**src/rtl/seg_scan.sv**
```systemverilog
// Digit-select refresh sequencer for a 4-digit common-anode 7-segment display.
// Optional inter-digit blanking is compiled in with `define SEG_SCAN_BLANK_EN.
module seg_scan #(
  parameter int DIV       = 50000,
  parameter int BLANK_CYC = 16
) (
  input  logic       clk,
  input  logic       rst_n,
  input  logic       en,
  output logic [3:0] sel,
  output logic [1:0] digit_idx,
  output logic       frame_done
);

  localparam int CW = (DIV > 2) ? $clog2(DIV) : 1;
  localparam logic [CW-1:0] CNT_LAST = CW'(DIV - 1);

  if (DIV < 2 || DIV > (1 << 20)) begin : g_bad_div
    $error("seg_scan: DIV out of range");
  end
  if (BLANK_CYC < 1 || BLANK_CYC > 255) begin : g_bad_blank
    $error("seg_scan: BLANK_CYC out of range");
  end

`ifdef SEG_SCAN_BLANK_EN
  localparam int BW = (BLANK_CYC > 1) ? $clog2(BLANK_CYC) : 1;
  localparam logic [BW-1:0] BLK_LAST = BW'(BLANK_CYC - 1);
  typedef enum logic [1:0] {IDLE, SCAN, BLANK} state_t;
  logic [BW-1:0] bcnt_q;
`else
  typedef enum logic {IDLE, SCAN} state_t;
`endif

  state_t        state_q;
  logic [CW-1:0] cnt_q;
  logic [1:0]    idx_q;
  logic [3:0]    sel_q;
  logic          fd_q;

  function automatic logic [3:0] dsel(input logic [1:0] i);
    dsel = ~(4'b0001 << i);
  endfunction

  // en is only ever sampled here, so every output stays a pure register.
  always_ff @(posedge clk or negedge rst_n) begin
    if (!rst_n) begin
      state_q <= IDLE;
      cnt_q   <= '0;
      idx_q   <= '0;
      sel_q   <= 4'hF;
      fd_q    <= 1'b0;
`ifdef SEG_SCAN_BLANK_EN
      bcnt_q  <= '0;
`endif
    end else begin
      fd_q <= 1'b0;
      if (!en) begin
        state_q <= IDLE;
        cnt_q   <= '0;
        idx_q   <= '0;
        sel_q   <= 4'hF;
`ifdef SEG_SCAN_BLANK_EN
        bcnt_q  <= '0;
`endif
      end else begin
        case (state_q)
          IDLE: begin
            state_q <= SCAN;
            cnt_q   <= '0;
            idx_q   <= '0;
            sel_q   <= dsel(2'd0);
          end
          SCAN: begin
            if (cnt_q == CNT_LAST) begin
              cnt_q <= '0;
              idx_q <= idx_q + 2'd1;
              fd_q  <= (idx_q == 2'd3);
`ifdef SEG_SCAN_BLANK_EN
              // digit_idx moves ahead now; the next digit lights after the gap
              state_q <= BLANK;
              sel_q   <= 4'hF;
              bcnt_q  <= '0;
`else
              sel_q   <= dsel(idx_q + 2'd1);
`endif
            end else begin
              cnt_q <= cnt_q + 1'b1;
            end
          end
`ifdef SEG_SCAN_BLANK_EN
          BLANK: begin
            if (bcnt_q == BLK_LAST) begin
              state_q <= SCAN;
              sel_q   <= dsel(idx_q);
            end else begin
              bcnt_q <= bcnt_q + 1'b1;
            end
          end
`endif
          default: state_q <= IDLE;
        endcase
      end
    end
  end

  assign sel        = sel_q;
  assign digit_idx  = idx_q;
  assign frame_done = fd_q;

endmodule

```
**config.mk**
```make
export PLATFORM = asap7
export DESIGN_NAME = seg_scan
export DESIGN_NICKNAME = d
export VERILOG_FILES = /design/src/rtl/seg_scan.sv
export SDC_FILE = /design/constraint.sdc
export NUM_CORES = 1
export LEC_CHECK = 0
export BUFFER_PORTS_ARGS = -buffer_cell BUFx2_ASAP7_75t_R
export CAP_MARGIN = 20
export CORE_MARGIN = 0.75
export CORE_UTILIZATION = 35
export CORNER = WC
export DETAILED_ROUTE_END_ITERATION = 10
export PLACE_DENSITY_LB_ADDON = 0.08
export SLEW_MARGIN = 20
export SYNTH_ARGS = -nofsm -noshare
export SYNTH_HDL_FRONTEND = slang
export SYNTH_SLANG_ARGS = --single-unit
export TNS_END_PERCENT = 20
```
**constraint.sdc**
```tcl
# times in ps, capacitances in fF
create_clock -name clk -period 520 [get_ports clk]
set_clock_uncertainty 20 [all_clocks]
set_input_delay 52 -clock clk [delete_from_list [all_inputs] [get_ports clk]]
set_output_delay 52 -clock clk [all_outputs]
set_load 5 [all_outputs]
```
**asap7_excerpts/config.mk**
```make
# Excerpt of asap7/config.mk
# A value set with ?= is a default, which the design's own settings replace.
export DONT_USE_CELLS          = *x1p*_ASAP7* *xp*_ASAP7*
export DONT_USE_CELLS          += SDF* ICG*
export IO_PLACER_H             ?= M4
export IO_PLACER_V             ?= M5
export PLACE_DENSITY ?= 0.60
export MIN_ROUTING_LAYER       ?= M2
export MIN_CLK_ROUTING_LAYER   ?= M4
export MAX_ROUTING_LAYER       ?= M7
```
**asap7_excerpts/tech.lef**
```lef
# Excerpt of asap7/lef/asap7_tech_1x_201209.lef
LAYER M2
  TYPE ROUTING ;
  DIRECTION HORIZONTAL ;
  WIDTH 0.018 ;
  PITCH 0.045 0.036 ;
END M2
LAYER M3
  TYPE ROUTING ;
  DIRECTION VERTICAL ;
  PITCH 0.036 ;
  WIDTH 0.018 ;
END M3
LAYER M4
  TYPE ROUTING ;
  DIRECTION HORIZONTAL ;
  PITCH 0.048 ;
  WIDTH 0.024 ;
END M4
LAYER M5
  TYPE ROUTING ;
  DIRECTION VERTICAL ;
  PITCH 0.048 ;
  WIDTH 0.024 ;
END M5
LAYER M6
  TYPE ROUTING ;
  DIRECTION HORIZONTAL ;
  PITCH 0.064 ;
  WIDTH 0.032 ;
END M6
LAYER M7
  TYPE ROUTING ;
  DIRECTION VERTICAL ;
  PITCH 0.064 ;
  WIDTH 0.032 ;
  TYPE ROUTING ;
  DIRECTION VERTICAL ;
END M7
# Excerpt of asap7/lef/asap7sc7p5t_28_R_1x_220121a.lef
SITE asap7sc7p5t
  CLASS CORE ;
  SIZE 0.054 BY 0.270 ;
END asap7sc7p5t
```
**asap7_excerpts/setRC.tcl**
```tcl
# Excerpt of asap7/setRC.tcl
# Resistance in kohm and capacitance in fF, per um of wire. Final timing uses extracted values instead.
set_layer_rc -layer M2 -resistance 4.62311E-02 -capacitance 1.84542E-01
set_layer_rc -layer M3 -resistance 3.63251E-02 -capacitance 1.53955E-01
set_layer_rc -layer M4 -resistance 2.03083E-02 -capacitance 1.89434E-01
set_layer_rc -layer M5 -resistance 1.93005E-02 -capacitance 1.71593E-01
set_layer_rc -layer M6 -resistance 1.18619E-02 -capacitance 1.76146E-01
set_layer_rc -layer M7 -resistance 1.25311E-02 -capacitance 1.47030E-01
set_wire_rc -signal -resistance 3.23151E-02 -capacitance 1.73323E-01
set_wire_rc -clock -resistance 5.13971E-02 -capacitance 1.44549E-01
```
**asap7_excerpts/cells.lib**
```liberty
/* Excerpt of the cell library that the flow read, with its values unchanged. It holds, for a
   selection of cell families, the type with the most instances after synthesis (run 1). It also
   covers part of the worst setup path after layout (run 1). Delay tables are given for some arcs of
   that path, cut to the rows and columns near its slews and loads. Where several tables fit an
   arc's edges, the slowest sets its delay; tables that set no delay on this path are left out. The
   other tables are samples, cut to their first index points. All files have the units and
   conditions of the first. Other cells, attributes and tables are omitted. */
/* asap7/lib/NLDM/asap7sc7p5t_SEQ_RVT_SS_nldm_220123.lib */
library (asap7sc7p5t_SEQ_RVT_SS_nldm_220123) {
  delay_model : table_lookup;
  capacitive_load_unit (1,ff);
  leakage_power_unit : "1pW";
  time_unit : "1ps";
  voltage_unit : "1V";
  nom_temperature : 100;
  nom_voltage : 0.63;
  operating_conditions (PVT_0P63V_100C) {
    process : 1;
    temperature : 100;
    voltage : 0.63;
  }
  lu_table_template (delay_template_7x7) {
    variable_1 : input_net_transition;
    variable_2 : total_output_net_capacitance;
  }
  power_lut_template (passive_power_template_7x1) {
    variable_1 : input_transition_time;
  }
  cell (DFFASRHQNx1_ASAP7_75t_R) {
    area : 0.37908;
    leakage_power () {
      value : 4004.39;
    }
    pin (QN) {
      direction : output;
      function : "IQN";
      timing () {
        related_pin : "CLK";
        timing_sense : non_unate;
        timing_type : rising_edge;
        cell_fall (delay_template_7x7) {
          index_1 ("40, 80, 160");
          index_2 ("2.88, 5.76");
          values ( \
            "116.347, 136.878", \
            "127.4, 147.952", \
            "143.06, 163.615" \
          );
        }
      }
    }
    pin (CLK) {
      direction : input;
      capacitance : 0.433982;
      internal_power () {
        when : "(!D * !RESETN * !SETN * !QN)";
        rise_power (passive_power_template_7x1) {
          index_1 ("5, 10, 20");
          values ( \
            "0.212268, 0.210696, 0.208206" \
          );
        }
      }
    }
    pin (D) {
      direction : input;
      capacitance : 0.527811;
    }
    pin (RESETN) {
      direction : input;
      capacitance : 0.704025;
    }
    pin (SETN) {
      direction : input;
      capacitance : 1.02641;
    }
    ff (IQN,IQNN) {
      clear : "!SETN";
      clocked_on : "CLK";
      next_state : "!D";
      preset : "!RESETN";
    }
  }
}
/* asap7/lib/NLDM/asap7sc7p5t_SIMPLE_RVT_SS_nldm_211120.lib.gz */
library (asap7sc7p5t_SIMPLE_RVT_SS_nldm_211120) {
  lu_table_template (delay_template_7x7_x1) {
    variable_1 : input_net_transition;
    variable_2 : total_output_net_capacitance;
  }
  power_lut_template (power_template_7x7_x1) {
    variable_1 : input_transition_time;
    variable_2 : total_output_net_capacitance;
  }
  cell (AND2x2_ASAP7_75t_R) {
    area : 0.08748;
    pin (Y) {
      direction : output;
      function : "(A * B)";
      timing () {
        related_pin : "B";
        timing_sense : positive_unate;
        timing_type : combinational;
        cell_rise (delay_template_7x7_x1) {
          index_1 ("10, 20");
          index_2 ("1.44, 2.88");
          values ( \
            "29.6422, 35.3243", \
            "32.8624, 38.5289" \
          );
        }
      }
    }
    pin (A) {
      direction : input;
      capacitance : 0.447496;
    }
    pin (B) {
      direction : input;
      capacitance : 0.490388;
    }
  }
  cell (AND3x1_ASAP7_75t_R) {
    area : 0.08748;
    leakage_power () {
      value : 1507.8;
    }
    pin (Y) {
      direction : output;
      function : "(A * B * C)";
    }
    pin (A) {
      direction : input;
      capacitance : 0.548668;
    }
    pin (B) {
      direction : input;
      capacitance : 0.511133;
    }
    pin (C) {
      direction : input;
      capacitance : 0.510343;
    }
  }
  cell (NAND2x1_ASAP7_75t_R) {
    area : 0.08748;
    leakage_power () {
      value : 1019.9;
    }
    pin (Y) {
      direction : output;
      function : "(!A) + (!B)";
      internal_power () {
        related_pin : "B";
        rise_power (power_template_7x7_x1) {
          index_1 ("5, 10");
          index_2 ("0.72, 1.44");
          values ( \
            "0.154834, 0.159677", \
            "0.148475, 0.154539" \
          );
        }
      }
    }
    pin (A) {
      direction : input;
      capacitance : 0.924899;
    }
    pin (B) {
      direction : input;
      capacitance : 0.924444;
    }
  }
  cell (OR4x1_ASAP7_75t_R) {
    area : 0.10206;
    pin (Y) {
      direction : output;
      function : "(A) + (B) + (C) + (D)";
      timing () {
        related_pin : "B";
        timing_sense : positive_unate;
        timing_type : combinational;
        cell_fall (delay_template_7x7_x1) {
          index_1 ("80, 160");
          index_2 ("1.44, 2.88, 5.76");
          values ( \
            "74.5163, 84.7357, 101.497", \
            "86.1476, 96.8014, 114.194" \
          );
        }
      }
    }
    pin (A) {
      direction : input;
      capacitance : 0.553988;
    }
    pin (B) {
      direction : input;
      capacitance : 0.50988;
    }
    pin (C) {
      direction : input;
      capacitance : 0.505853;
    }
    pin (D) {
      direction : input;
      capacitance : 0.524946;
    }
  }
  cell (OR5x1_ASAP7_75t_R) {
    area : 0.11664;
    pin (Y) {
      direction : output;
      function : "(A) + (B) + (C) + (D) + (E)";
      timing () {
        related_pin : "C";
        timing_sense : positive_unate;
        timing_type : combinational;
        cell_fall (delay_template_7x7_x1) {
          index_1 ("40, 80, 160");
          index_2 ("5.76, 11.52, 23.04");
          values ( \
            "109.844, 140.758, 197.896", \
            "116.329, 147.309, 204.452", \
            "126.848, 158.507, 215.865" \
          );
        }
      }
    }
    pin (A) {
      direction : input;
      capacitance : 0.483058;
    }
    pin (B) {
      direction : input;
      capacitance : 0.434739;
    }
    pin (C) {
      direction : input;
      capacitance : 0.433194;
    }
    pin (D) {
      direction : input;
      capacitance : 0.434474;
    }
    pin (E) {
      direction : input;
      capacitance : 0.47167;
    }
  }
  cell (XOR2x2_ASAP7_75t_R) {
    area : 0.16038;
    pin (Y) {
      direction : output;
      function : "(A * !B) + (!A * B)";
      timing () {
        related_pin : "B";
        timing_sense : negative_unate;
        timing_type : combinational;
        when : "A";
        cell_rise (delay_template_7x7_x1) {
          index_1 ("40, 80");
          index_2 ("1.44, 2.88");
          values ( \
            "59.9333, 65.8999", \
            "69.838, 75.7896" \
          );
        }
      }
    }
    pin (A) {
      direction : input;
      capacitance : 0.847255;
    }
    pin (B) {
      direction : input;
      capacitance : 0.901156;
    }
  }
}
```
# --- Word-level counts from Yosys, hierarchy flattened ---
# Index checks and enable logic that the tools add are counted.
totals:
  wordCells: 26
  regBits: 24
  input_bits: 3
op_classes:
  n_mux: 13
  shifts: 1
  bitwise_logic: 2
  eq_ne: 3
  add_sub_neg: 2
op_table:
  columns: ["cell", "n"]
  rows:
  - ["two-way mux 16 bit", 2]
  - ["case mux 16 bit (2 select lines)", 1]
  - ["adder 16 x 1 -> 16 bit (second input constant)", 1]
  - ["== test 16 bit (second input constant)", 1]
  - ["two-way mux 4 bit", 2]
  - ["case mux 4 bit (2 select lines)", 1]
  - ["two-way mux 1 bit", 4]
  - ["two-way mux 2 bit", 2]
  - ["NOT 4 bit", 1]
  - ["case mux 2 bit (2 select lines)", 1]
  - ["left shift 1 x 2 -> 4 bit (first input constant)", 1]
  - ["inequality test 3 x 2 -> 1 bit (second input constant)", 1]
  - ["adder 2 x 1 -> 2 bit (second input constant)", 1]
  - ["== test 2 bit (second input constant)", 1]
  - ["NOT 1 bit", 1]

# --- Longest topological paths before layout ---
# Gate-level depths: netlist (run 1).
depth:
  depth_word: 6
  ltp_mapped: 6
  depth_no_buf: 4

# --- Worst setup path after synthesis (run 1) ---
# OpenSTA, ideal clock, no wires.
synth_path:
  path_type: "flip-flop to flip-flop"
  start: "register cnt_q[0]"
  end: "register cnt_q[15]"
  stages_incl_launch_ff: 7
  period_less_slack_ps: 465.2
  setup_time_ps: 10.6
  path_buffers: 2
  slack_ps: 54.8
  arrival_time_ps: 434.7
  path_cell_list: "DFFASRHQNx1 > OR5x1 > BUFx6f > OR4x1 > OR3x1 > OA211x2 > BUFx6f"
synth_via:
  elab_chain_len: 4
  elab_cells_between_ends: 5
  cone_classes: "add/sub: 1; eq/ne: 1; mux: 3"
synth_rtl:
  columns: ["element", "line", "rtl"]
  rows:
  - ["start, declared", "35", "logic [CW-1:0] cnt_q;"]
  - ["start signal, assigned", "87", "cnt_q <= cnt_q + 1'b1;"]
  - ["adder 16 x 1 -> 16 bit or == test 16 bit (tied branches)", "87, 74", null]
  - ["two-way mux 16 bit (*)", "74", "if (cnt_q == CNT_LAST) begin"]
  - ["case mux 16 bit (2 select lines) (*)", "66", "case (state_q)"]
  - ["two-way mux 16 bit (*)", "57", "if (!en) begin"]
# Every way passes the cells marked *; elsewhere a longest branch is shown, timed or not.
# A chain may end at the register's enable or synchronous reset.

# --- Final worst setup path (run 1) ---
layout_path:
  start: "register cnt_q[1]"
  end: "register cnt_q[12]"
# Same word-level chain as after synthesis.

# --- Cells and area after synthesis (run 1), for the excerpt's cell types ---
synth_cell_usage:
  columns: ["lib_cell", "n", "total_area_um2"]
  rows:
  - ["DFFASRHQNx1", 24, 9.098]
  - ["NAND2x1", 14, 1.225]
  - ["AND3x1", 13, 1.137]
  - ["OR4x1", 5, 0.510]
  - ["AND2x2", 4, 0.350]
  - ["OR5x1", 3, 0.350]
  - ["XOR2x2", 2, 0.321]
  - ["other types (17)", 56, 5.438]
  - ["all cells", 121, 18.429]

# --- Cell delays on the worst setup path of the routed design (run 1) ---
# Extracted parasitics: loads include the wires, and delays are computed at the effective capacitance, not at the whole load.
layout_launch:
  path_type: "flip-flop to flip-flop"
  launch_clk_at_ps: 71.5
layout_arcs:
  columns: ["lib_cell", "pins", "edge_in_out", "input_wire_delay_ps", "input_transition_ps", "load_fF", "cell_delay_ps", "out_arrival_ps"]
  rows:
  - ["DFFASRHQNx1", "CLK -> QN", "rise -> fall", 0.0, 60.5, 3.75, 128.1, 199.6]
  - ["OR5x1", "C -> Y", "fall -> fall", 0.2, 70.0, 7.08, 121.1, 320.9]
  - ["OR4x1", "B -> Y", "fall -> fall", 1.3, 93.8, 3.94, 92.8, 415.0]
  - ["XOR2x2", "B -> Y", "fall -> rise", 0.5, 57.8, 0.68, 61.2, 476.7]
  - ["AND2x2", "B -> Y", "rise -> rise", 0.1, 16.4, 0.62, 28.5, 505.2]
layout_capture:
  arrival_time_ps: 505.3
  t_required_ps: 553.8
  slack_ps: 48.5

==> flow_summary.yaml, run 1 <==
sta:
  rsz0062_at_grt: "no"
  max_freq_ghz: 2.12
  fin_crit_sh_pct: 90.7
  finalSetupViolations: 0
  period_minus_slack_ps: 471
  tns_ps: 0
  timing.slew.headroom_pct: 45.6
  final-hold-violation-count: 0
  maxSlewViolCount: 0
  worst_pin_slew_ps: 174
synth:
  synth_ff_type: "DFFASRHQNx1"
  ys_ff_latch: 24
  ys.warnings.count: 1
  seq_area_frac_synth_pct: 49.4
  yosysMostFrequentCell: "DFFASRHQNx1"
  syn_area_um2: 18.4
  synth_top_cell_by_area: "DFFASRHQNx1"
  netlist_instances: 121
  synth_common_cells: "DFFASRHQNx1, NAND2x1, AND3x1, INVx1"
  yosys-top-cells-area: "DFFASRHQNx1, NAND2x1, AND3x1"
  avgSynthCellArea_um2: 0.152
  ys_types: 24
  async_reset_ff_share_pct: 100
  synth_top_area_share_pct: 49.4
power:
  combPwrFrac_pct: 9.9
  seqPwrFrac_pct: 55.0
  power_switching_w: 0.0000159
  p_int_w: 0.0000323
  leakagePower_nw: 188
  sw_frac_of_total_pct: 32.9
  pwr_density_cell_nw_per_um2: 2240
  ir_drop_uv: 789
  clockPowerShare_pct: 35.0
route:
  wl_per_cell_um: 1.47
  vias_per_cell: 5.68
  drt.antenna.violating_nets: 0
  drt-m2-wl_um: 139
  dr_total_vias: 1176
  firstDrtPassIters: 2
  m3_length_um: 136
  drt_iter0_markers: 74
  drc: 0
  wl_um: 304
  wl_m4_um: 18
worst_setup_path:
  r2r_cells: 4
  cp_max_fo: 10
  crit_arrival_ps: 505
  worstReg2RegEnd: "cnt_q[12]$_DFF_PN0_"
  end_kind: "flop"
  path_class: "reg2reg"
  required_ps: 554
  start_kind: "flop"
  rrSetupSlack_ps: 49
  rr_startpoint: "cnt_q[1]$_DFF_PN0_"
floorplan:
  rows: 26
  ios: 10
  fp.coreArea_um2: 50.8
  start_util_pct: 36.3
  dieArea_um2: 76.7
  die_w_um: 8.76
  die_h_um: 8.76
clocking:
  cts_setup_buffers: 0
  clk_latency_ps: 72
  cts.clk_slew.worst_paths_ps: 61
  hold_buffers: 3
  cts_tree: "built"
  cts-htree-levels: 1
  cts_made_buffers: 3
  cts_root_buf: "BUFx2"
  cts_buffer_depth: 2
  cts_sinks: 24
  cts_resized: 0
cells_and_area:
  final_nets: 160
  layout-drive-gt1-share_pct: 25.2
  final_area_um2: 21.6
  antenna_cells: 0
  area_growth_pct: 17.2
outcome:
  status: "finished, final reports clean"
global_route:
  grt_overflow: 0
  grt_usage_pct: 5.45
  grt_pass1_vias: 1083
  grt_max_degree: 25
  grt_pass1_wl_um: 523
run:
  maxCapViolCount: 0
placement:
  postPlaceCellArea_um2: 21.2
  port_buffers: 9
  dp_hpwl_um: 218
  gp_congestion: 0.509
min_path:
  hold_path_class: "in2async"
[worst max-delay path, stage by stage (launching register included)]
cell and delay, ps:
DFFASRHQNx1 128, OR5x1 121, OR4x1 93, XOR2x2 61
AND2x2 28
[state kept, by name, summed over array words and instances (netlist names)]
register / flops
cnt_q: 16
sel: 4
digit_idx: 2
frame_done: 1
state_q: 1
[placed cells by master (no fill, tap or decap)]
cell / instances
AO31x2: 2
OR5x1: 3
NAND2x1: 14
AND3x1: 13
AND2x2: 4
BUFx2: 19
OA31x2: 1
NOR3x1: 3
OA211x2: 1
DFFASRHQNx1: 24
OR3x1: 7
AO21x1: 3
XOR2x2: 2
OR4x2: 4
OR5x2: 1
OR2x2: 1
OAI21x1: 7
TIEHIx1: 24
OR4x1: 5
INVx1: 13
OR2x4: 1
OA21x2: 3
[worst max-delay path by stage]
stage | startpoint | to | slack (ps) | cells past startpoint
2_1_floorplan | cnt_q[0]$_DFF_PN0_ | cnt_q[15]$_DFF_PN0_ | 55 | 6
3_3_place_gp | cnt_q[1]$_DFF_PN0_ | cnt_q[12]$_DFF_PN0_ | 59 | 4
3_5_place_dp | cnt_q[1]$_DFF_PN0_ | cnt_q[12]$_DFF_PN0_ | 54 | 4
4_1_cts | cnt_q[1]$_DFF_PN0_ | cnt_q[12]$_DFF_PN0_ | 50 | 4
5_1_grt | cnt_q[1]$_DFF_PN0_ | cnt_q[12]$_DFF_PN0_ | 40 | 4
6_report | cnt_q[1]$_DFF_PN0_ | cnt_q[12]$_DFF_PN0_ | 49 | 4
[layout make-up]
| type | instances | area, um2 |
|---|---|---|
| Clock buffer | 3 | 0.219 |
| Inverter | 13 | 0.569 |
| Tie cell | 24 | 1.05 |
| Fill cell | 272 | 29.2 |
| Timing Repair Buffer | 16 | 1.17 |
| Multi-Input combinational cell | 75 | 7.98 |
| Tap cell | 52 | 1.52 |
| Sequential cell | 24 | 9.10 |
[metal layers]
| metal | track usage, % | part of all wire (%) | vias to the layer above |
|---|---|---|---|
| M5 | 2.42 | 3.0 | 0 |
| M2 | 13.7 | 46 | 662 |
| M7 | 0 | 0 | - |
| M4 | 1.29 | 5.9 | 9 |
| M3 | 9.44 | 45 | 46 |
| M6 | 0 | 0 | 0 |
| M1 | - | - | 459 |
[power groups by stage]
stage	Clock, W	Combinational, W	Sequential (W)
2_1_floorplan	0	0.00000290	0.0000275
3_3_place_gp	0	0.00000449	0.0000275
3_5_place_dp	0	0.00000453	0.0000275
4_1_cts	0.0000177	0.00000483	0.0000266
5_1_grt	0.0000188	0.00000525	0.0000266
6_report	0.0000169	0.00000480	0.0000266
[kinds of logic after synthesis]
logic type	after synthesis	synth area share, %
AOI/OAI and AO/OA	17	11.9
buffers and inverters	21	7.12
DFF	24	49.4
xor gates and xnor gates	2	1.74
and+or+nand+nor	56	29.7
other	1	0.237
[through the flow]
stage                     instances  utilization [%]  total power, W  worst slack [ps]  hold WS (ps)
after global placement          201             41.6       0.0000320              59.0          46.1
after detailed placement        201             41.6       0.0000320              54.5          46.7
final                           207             42.5       0.0000483              48.5          1.60
after global routing            207             42.5       0.0000507              39.6          1.48
after floorplan                 144                -       0.0000304              54.8         -10.8
after CTS                       207             42.5       0.0000492              49.7         0.162
Note: power is estimated with default switching activity, not from simulation.
==> run 2: changes to the inputs <==
--- a/config.mk
+++ b/config.mk
@@ -12,7 +12,6 @@
 export CORNER = WC
 export DETAILED_ROUTE_END_ITERATION = 10
 export PLACE_DENSITY_LB_ADDON = 0.08
-export SLEW_MARGIN = 20
 export SYNTH_ARGS = -nofsm -noshare
 export SYNTH_HDL_FRONTEND = slang
 export SYNTH_SLANG_ARGS = --single-unit
==> constraint.sdc (replaced) <==
# times in ps, capacitances in fF
create_clock -name clk -period 500 [get_ports clk]
set_clock_uncertainty 20 [all_clocks]
set_input_delay 50 -clock clk [delete_from_list [all_inputs] [get_ports clk]]
set_output_delay 50 -clock clk [all_outputs]
set_load 5 [all_outputs]
==> flow_summary.yaml, run 2 (same netlist as run 1, synthesis figures left out) <==
sta:
  finalSetupViolations: 0
  fin_crit_sh_pct: 90.5
  max_freq_ghz: 2.21
  rsz0062_at_grt: "no"
  maxSlewViolCount: 0
  worst_pin_slew_ps: 131
  period_minus_slack_ps: 453
  timing.slew.headroom_pct: 59.2
  final-hold-violation-count: 0
  tns_ps: 0
route:
  drt.antenna.violating_nets: 0
  wl_um: 315
  wl_per_cell_um: 1.47
  drc: 0
  drt_iter0_markers: 11
  vias_per_cell: 5.70
  firstDrtPassIters: 2
  dr_total_vias: 1226
floorplan:
  start_util_pct: 36.3
  die_w_um: 8.76
  die_h_um: 8.76
  dieArea_um2: 76.7
  ios: 10
  fp.coreArea_um2: 50.8
  rows: 26
cells_and_area:
  antenna_cells: 0
  final_nets: 167
  mostFrequentLayoutCell: "BUFx2"
  final_cell_mix: "BUFx2, DFFASRHQNx1, TIEHIx1"
  layout-drive-gt1-share_pct: 28.8
  area_growth_pct: 20.9
  largest_reg_flops: 16
  top_register: "cnt_q"
placement:
  port_buffers: 9
  dp_hpwl_um: 222
  gp_congestion: 0.537
worst_setup_path:
  path_class: "reg2reg"
  cp_max_fo: 10
  required_ps: 561
  start_kind: "flop"
  crit_arrival_ps: 513
  end_kind: "flop"
global_route:
  grt_max_degree: 19
  grt_usage_pct: 5.45
  grt_overflow: 0
  grt_pass1_vias: 1174
  grt_pass1_wl_um: 532
power:
  finalPower_w: 0.0000569
  ir_drop_uv: 780
  pwr_density_cell_nw_per_um2: 2560
  leakagePower_nw: 200
clocking:
  cts_resized: 0
  cts_setup_buffers: 0
  cts_tree: "built"
  cts_sinks: 24
  cts_made_buffers: 3
  clk_latency_ps: 73
  cts-htree-levels: 1
  cts.clk_slew.worst_paths_ps: 65
  cts_root_buf: "BUFx2"
  cts_buffer_depth: 2
outcome:
  status: "finished, final reports clean"
run:
  maxCapViolCount: 0
min_path:
  hold_path_class: "in2reg"
run 2: worst paths after layout:
kind | startpoint | endpoint | slack (ps) | cells past startpoint
max in group asynchronous | rst_n | cnt_q[12]$_DFF_PN0_ | 327 | 5
min reg2reg | state_q$_DFF_PN0_ | sel[0]$_DFFE_PN1P_ | 81 | 2
min | en | state_q$_DFF_PN0_ | 5 | 3
max reg2reg | cnt_q[2]$_DFF_PN0_ | sel[3]$_DFFE_PN1P_ | 47 | 5
min in group asynchronous | rst_n | cnt_q[14]$_DFF_PN0_ | 11 | 4
max | cnt_q[2]$_DFF_PN0_ | sel[3]$_DFFE_PN1P_ | 47 | 5
run 2: area by class of cell:
cell class,count,area (um2)
timing repair buffer,23,1.68
tap,52,1.52
tie,24,1.05
inverter,13,0.569
clock buffer,4,0.394
fill,267,28.5
sequential,24,9.10
multi-input combinational,75,7.98
run 2: layer usage:
layer / up-vias / GRT usage (%) / wire, um
M1: 474 / - / -
M2: 708 / 13.2 / 140
M3: 35 / 10.4 / 154
M4: 9 / 1.34 / 14
M5: 0 / 1.63 / 6
M6: 0 / 0 / 0
M7: - / 0 / 0
run 2: repair_timing:
action	4_1_cts	5_1_grt
hold buffers	6	0
endpoints found under the hold margin	29	0
setup endpoints to repair	0	0
run 2: worst max-delay path: stages (launching register included):
cell         delay, ps
DFFASRHQNx1        125
OR4x2               82
OR4x1               74
BUFx2               60
OR4x1               64
AO21x1              34
run 2: through the flow:
stage                     setup WS (ps)  area [um2]  hold slack, ps  std cells  util [%]
after floorplan                    34.8        19.4           -12.8        144         -
after global placement             49.8        21.4            43.9        205      42.2
after detailed placement           48.3        21.4            44.8        205      42.2
after CTS                          47.5        22.3            3.16        215      43.9
after global routing               37.8        22.3           0.533        215      43.9
final                              47.4        22.3            4.94        215      43.9
run 2: report_power, final:
part,internal [W],switching (W),leakage [nW]
Combinational,0.00000175,0.00000369,145
Sequential,0.0000273,0.000000287,48.9
Clock,0.0000101,0.0000136,6.13
==> run 3: changes to the inputs <==
--- a/config.mk
+++ b/config.mk
@@ -8,7 +8,7 @@
 export BUFFER_PORTS_ARGS = -buffer_cell BUFx2_ASAP7_75t_R
 export CAP_MARGIN = 20
 export CORE_MARGIN = 0.75
-export CORE_UTILIZATION = 35
+export CORE_UTILIZATION = 53
 export CORNER = WC
 export DETAILED_ROUTE_END_ITERATION = 10
 export PLACE_DENSITY_LB_ADDON = 0.08
==> constraint.sdc (replaced) <==
# times in ps, capacitances in fF
create_clock -name clk -period 378 [get_ports clk]
set_clock_uncertainty 20 [all_clocks]
set_input_delay 37.8 -clock clk [delete_from_list [all_inputs] [get_ports clk]]
set_output_delay 37.8 -clock clk [all_outputs]
set_load 5 [all_outputs]
==> flow_summary.yaml, run 3 (same netlist as run 1, synthesis figures left out) <==
sta:
  timing.slew.headroom_pct: 59.3
  period_minus_slack_ps: 430
  rsz0062_at_grt: "yes"
  max_freq_ghz: 2.33
  finalSetupViolations: 21
  final-hold-violation-count: 0
  fin_ws_ps: -51.7
  maxSlewViolCount: 0
  fin_crit_sh_pct: 114
  worst_pin_slew_ps: 130
route:
  vias_per_cell: 5.65
  dr_total_vias: 1311
  wl_per_cell_um: 1.34
  drc: 0
  wl_um: 311
  wl_m4_um: 28
  drt_iter0_markers: 24
  drt-m2-wl_um: 117
  top_layer: "M5"
  drt.antenna.violating_nets: 0
  firstDrtPassIters: 2
  m3_length_um: 158
outcome:
  violations: "setup timing"
  status: "finished, violations left"
power:
  pwr_density_cell_nw_per_um2: 2880
  power_switching_w: 0.0000232
  seqPwrFrac_pct: 52.0
  combPwrFrac_pct: 11.9
  clockPowerShare_pct: 36.0
  leakagePower_nw: 254
  sw_frac_of_total_pct: 33.1
  ir_drop_uv: 2470
  finalPower_w: 0.0000701
  p_int_w: 0.0000466
global_route:
  grt_usage_pct: 7.98
  grt_pass1_wl_um: 527
  grt_pass1_vias: 1240
  grt_overflow: 0
  grt_max_degree: 21
cells_and_area:
  nFillCells: 182
  final_cell_mix: "BUFx2, DFFASRHQNx1, TIEHIx1"
  antenna_cells: 0
  top_register: "cnt_q"
  layout-drive-gt1-share_pct: 39.5
  multi_input_area_um2: 8.11
  area_growth_pct: 32.0
  final_area_um2: 24.3
  final_nets: 194
  mostFrequentLayoutCell: "BUFx2"
  largest_reg_flops: 16
  seq_area_um2: 9.10
worst_setup_path:
  end_kind: "flop"
  path_class: "reg2reg"
  start_kind: "flop"
  crit_arrival_ps: 458
  r2r_cells: 5
  cp_max_fo: 5
  required_ps: 407
placement:
  postPlaceCellArea_um2: 22.6
  port_buffers: 9
  gp_congestion: 0.496
  dp_hpwl_um: 222
floorplan:
  start_util_pct: 55.2
  die_w_um: 7.40
  fp.coreArea_um2: 33.4
  rows: 21
  dieArea_um2: 54.7
  die_h_um: 7.40
  ios: 10
clocking:
  cts-htree-levels: 1
  cts_root_buf: "BUFx2"
  cts.clk_slew.worst_paths_ps: 64
  cts_buffer_depth: 2
  clk_latency_ps: 74
  cts_tree: "built"
  cts_sinks: 24
  cts_made_buffers: 3
min_path:
  hold_path_class: "in2async"
run:
  maxCapViolCount: 0
-- run 3: cell count changes in the layout (fill, tap and decap cells not counted) --
cell | previous run | this run
NOR3x2 | 0 | 1
BUFx3 | 0 | 4
BUFx8 | 1 | 0
BUFx2 | 26 | 45
NOR3x1 | 3 | 2
BUFx6f | 0 | 4
INVx3 | 0 | 1
-- run 3: final timing paths --
check | slack [ps] | end | startpoint
setup / recovery | -52 | cnt_q[8]$_DFF_PN0_ | cnt_q[2]$_DFF_PN0_
hold / removal | 19 | sel[3]$_DFFE_PN1P_ | rst_n
setup reg to reg | -52 | cnt_q[8]$_DFF_PN0_ | cnt_q[2]$_DFF_PN0_
hold reg to reg | 82 | sel[0]$_DFFE_PN1P_ | state_q$_DFF_PN0_
max in group asynchronous | 251 | cnt_q[14]$_DFF_PN0_ | rst_n
min in group clk | 21 | state_q$_DFF_PN0_ | en
-- run 3: metal layers --
metal | vias up | global-route usage, %
M7 | - | 0
M6 | 0 | 0
M5 | 0 | 2.95
M4 | 10 | 1.77
M3 | 64 | 15.8
M2 | 710 | 18.9
M1 | 527 | -
-- run 3: what timing repair did --
| action | CTS | global route |
|---|---|---|
| endpoints found under the setup margin | 22 | 22 |
| setup buffers | 5 | 1 |
| gates cloned | 1 | 0 |
| hold buffers | 8 | 0 |
| pin swaps | 18 | 8 |
| resized for setup | 5 | 2 |
| hold endpoints to repair | 29 | 0 |
-- run 3: area by class of cell --
| class | count | share of cell area [%] |
|---|---|---|
| Clock inverter | 1 | 0.300 |
| Multi-Input combinational cell | 75 | 33.3 |
| Clock buffer | 3 | 0.899 |
| Tap cell | 42 | 5.03 |
| Timing Repair Buffer | 50 | 16.4 |
| Tie cell | 24 | 4.31 |
| Inverter | 13 | 2.34 |
| Sequential cell | 24 | 37.4 |
-- run 3: critical path: stages, from the launching register on --
cell	delay, ps
DFFASRHQNx1	114
OR5x1	100
BUFx3	47
OR4x2	67
NAND2x1	19
AND3x1	37
-- run 3: stage by stage --
stage                     TNS (ps)  hold slack [ps]  setup slack [ps]  instances  util (%)
after floorplan               -916            -25.0             -85.3        144         -
after global placement        -735             32.1             -54.4        213      67.8
after detailed placement      -764             33.4             -58.6        213      67.8
after CTS                     -634             16.3             -50.6        231      72.1
after global routing          -896             17.0             -60.4        232      72.9
final                         -681             18.6             -51.7        232      72.9
-- run 3: power by group through the flow --
| stage | Sequential (W) | Clock [W] | Combinational (W) |
|---|---|---|---|
| detailed placement | 0.0000378 | 0 | 0.00000653 |
| floorplan | 0.0000379 | 0 | 0.00000394 |
| global placement | 0.0000378 | 0 | 0.00000649 |
| CTS | 0.0000365 | 0.0000257 | 0.00000817 |
| finish | 0.0000365 | 0.0000252 | 0.00000837 |
| global route | 0.0000365 | 0.0000276 | 0.00000899 |
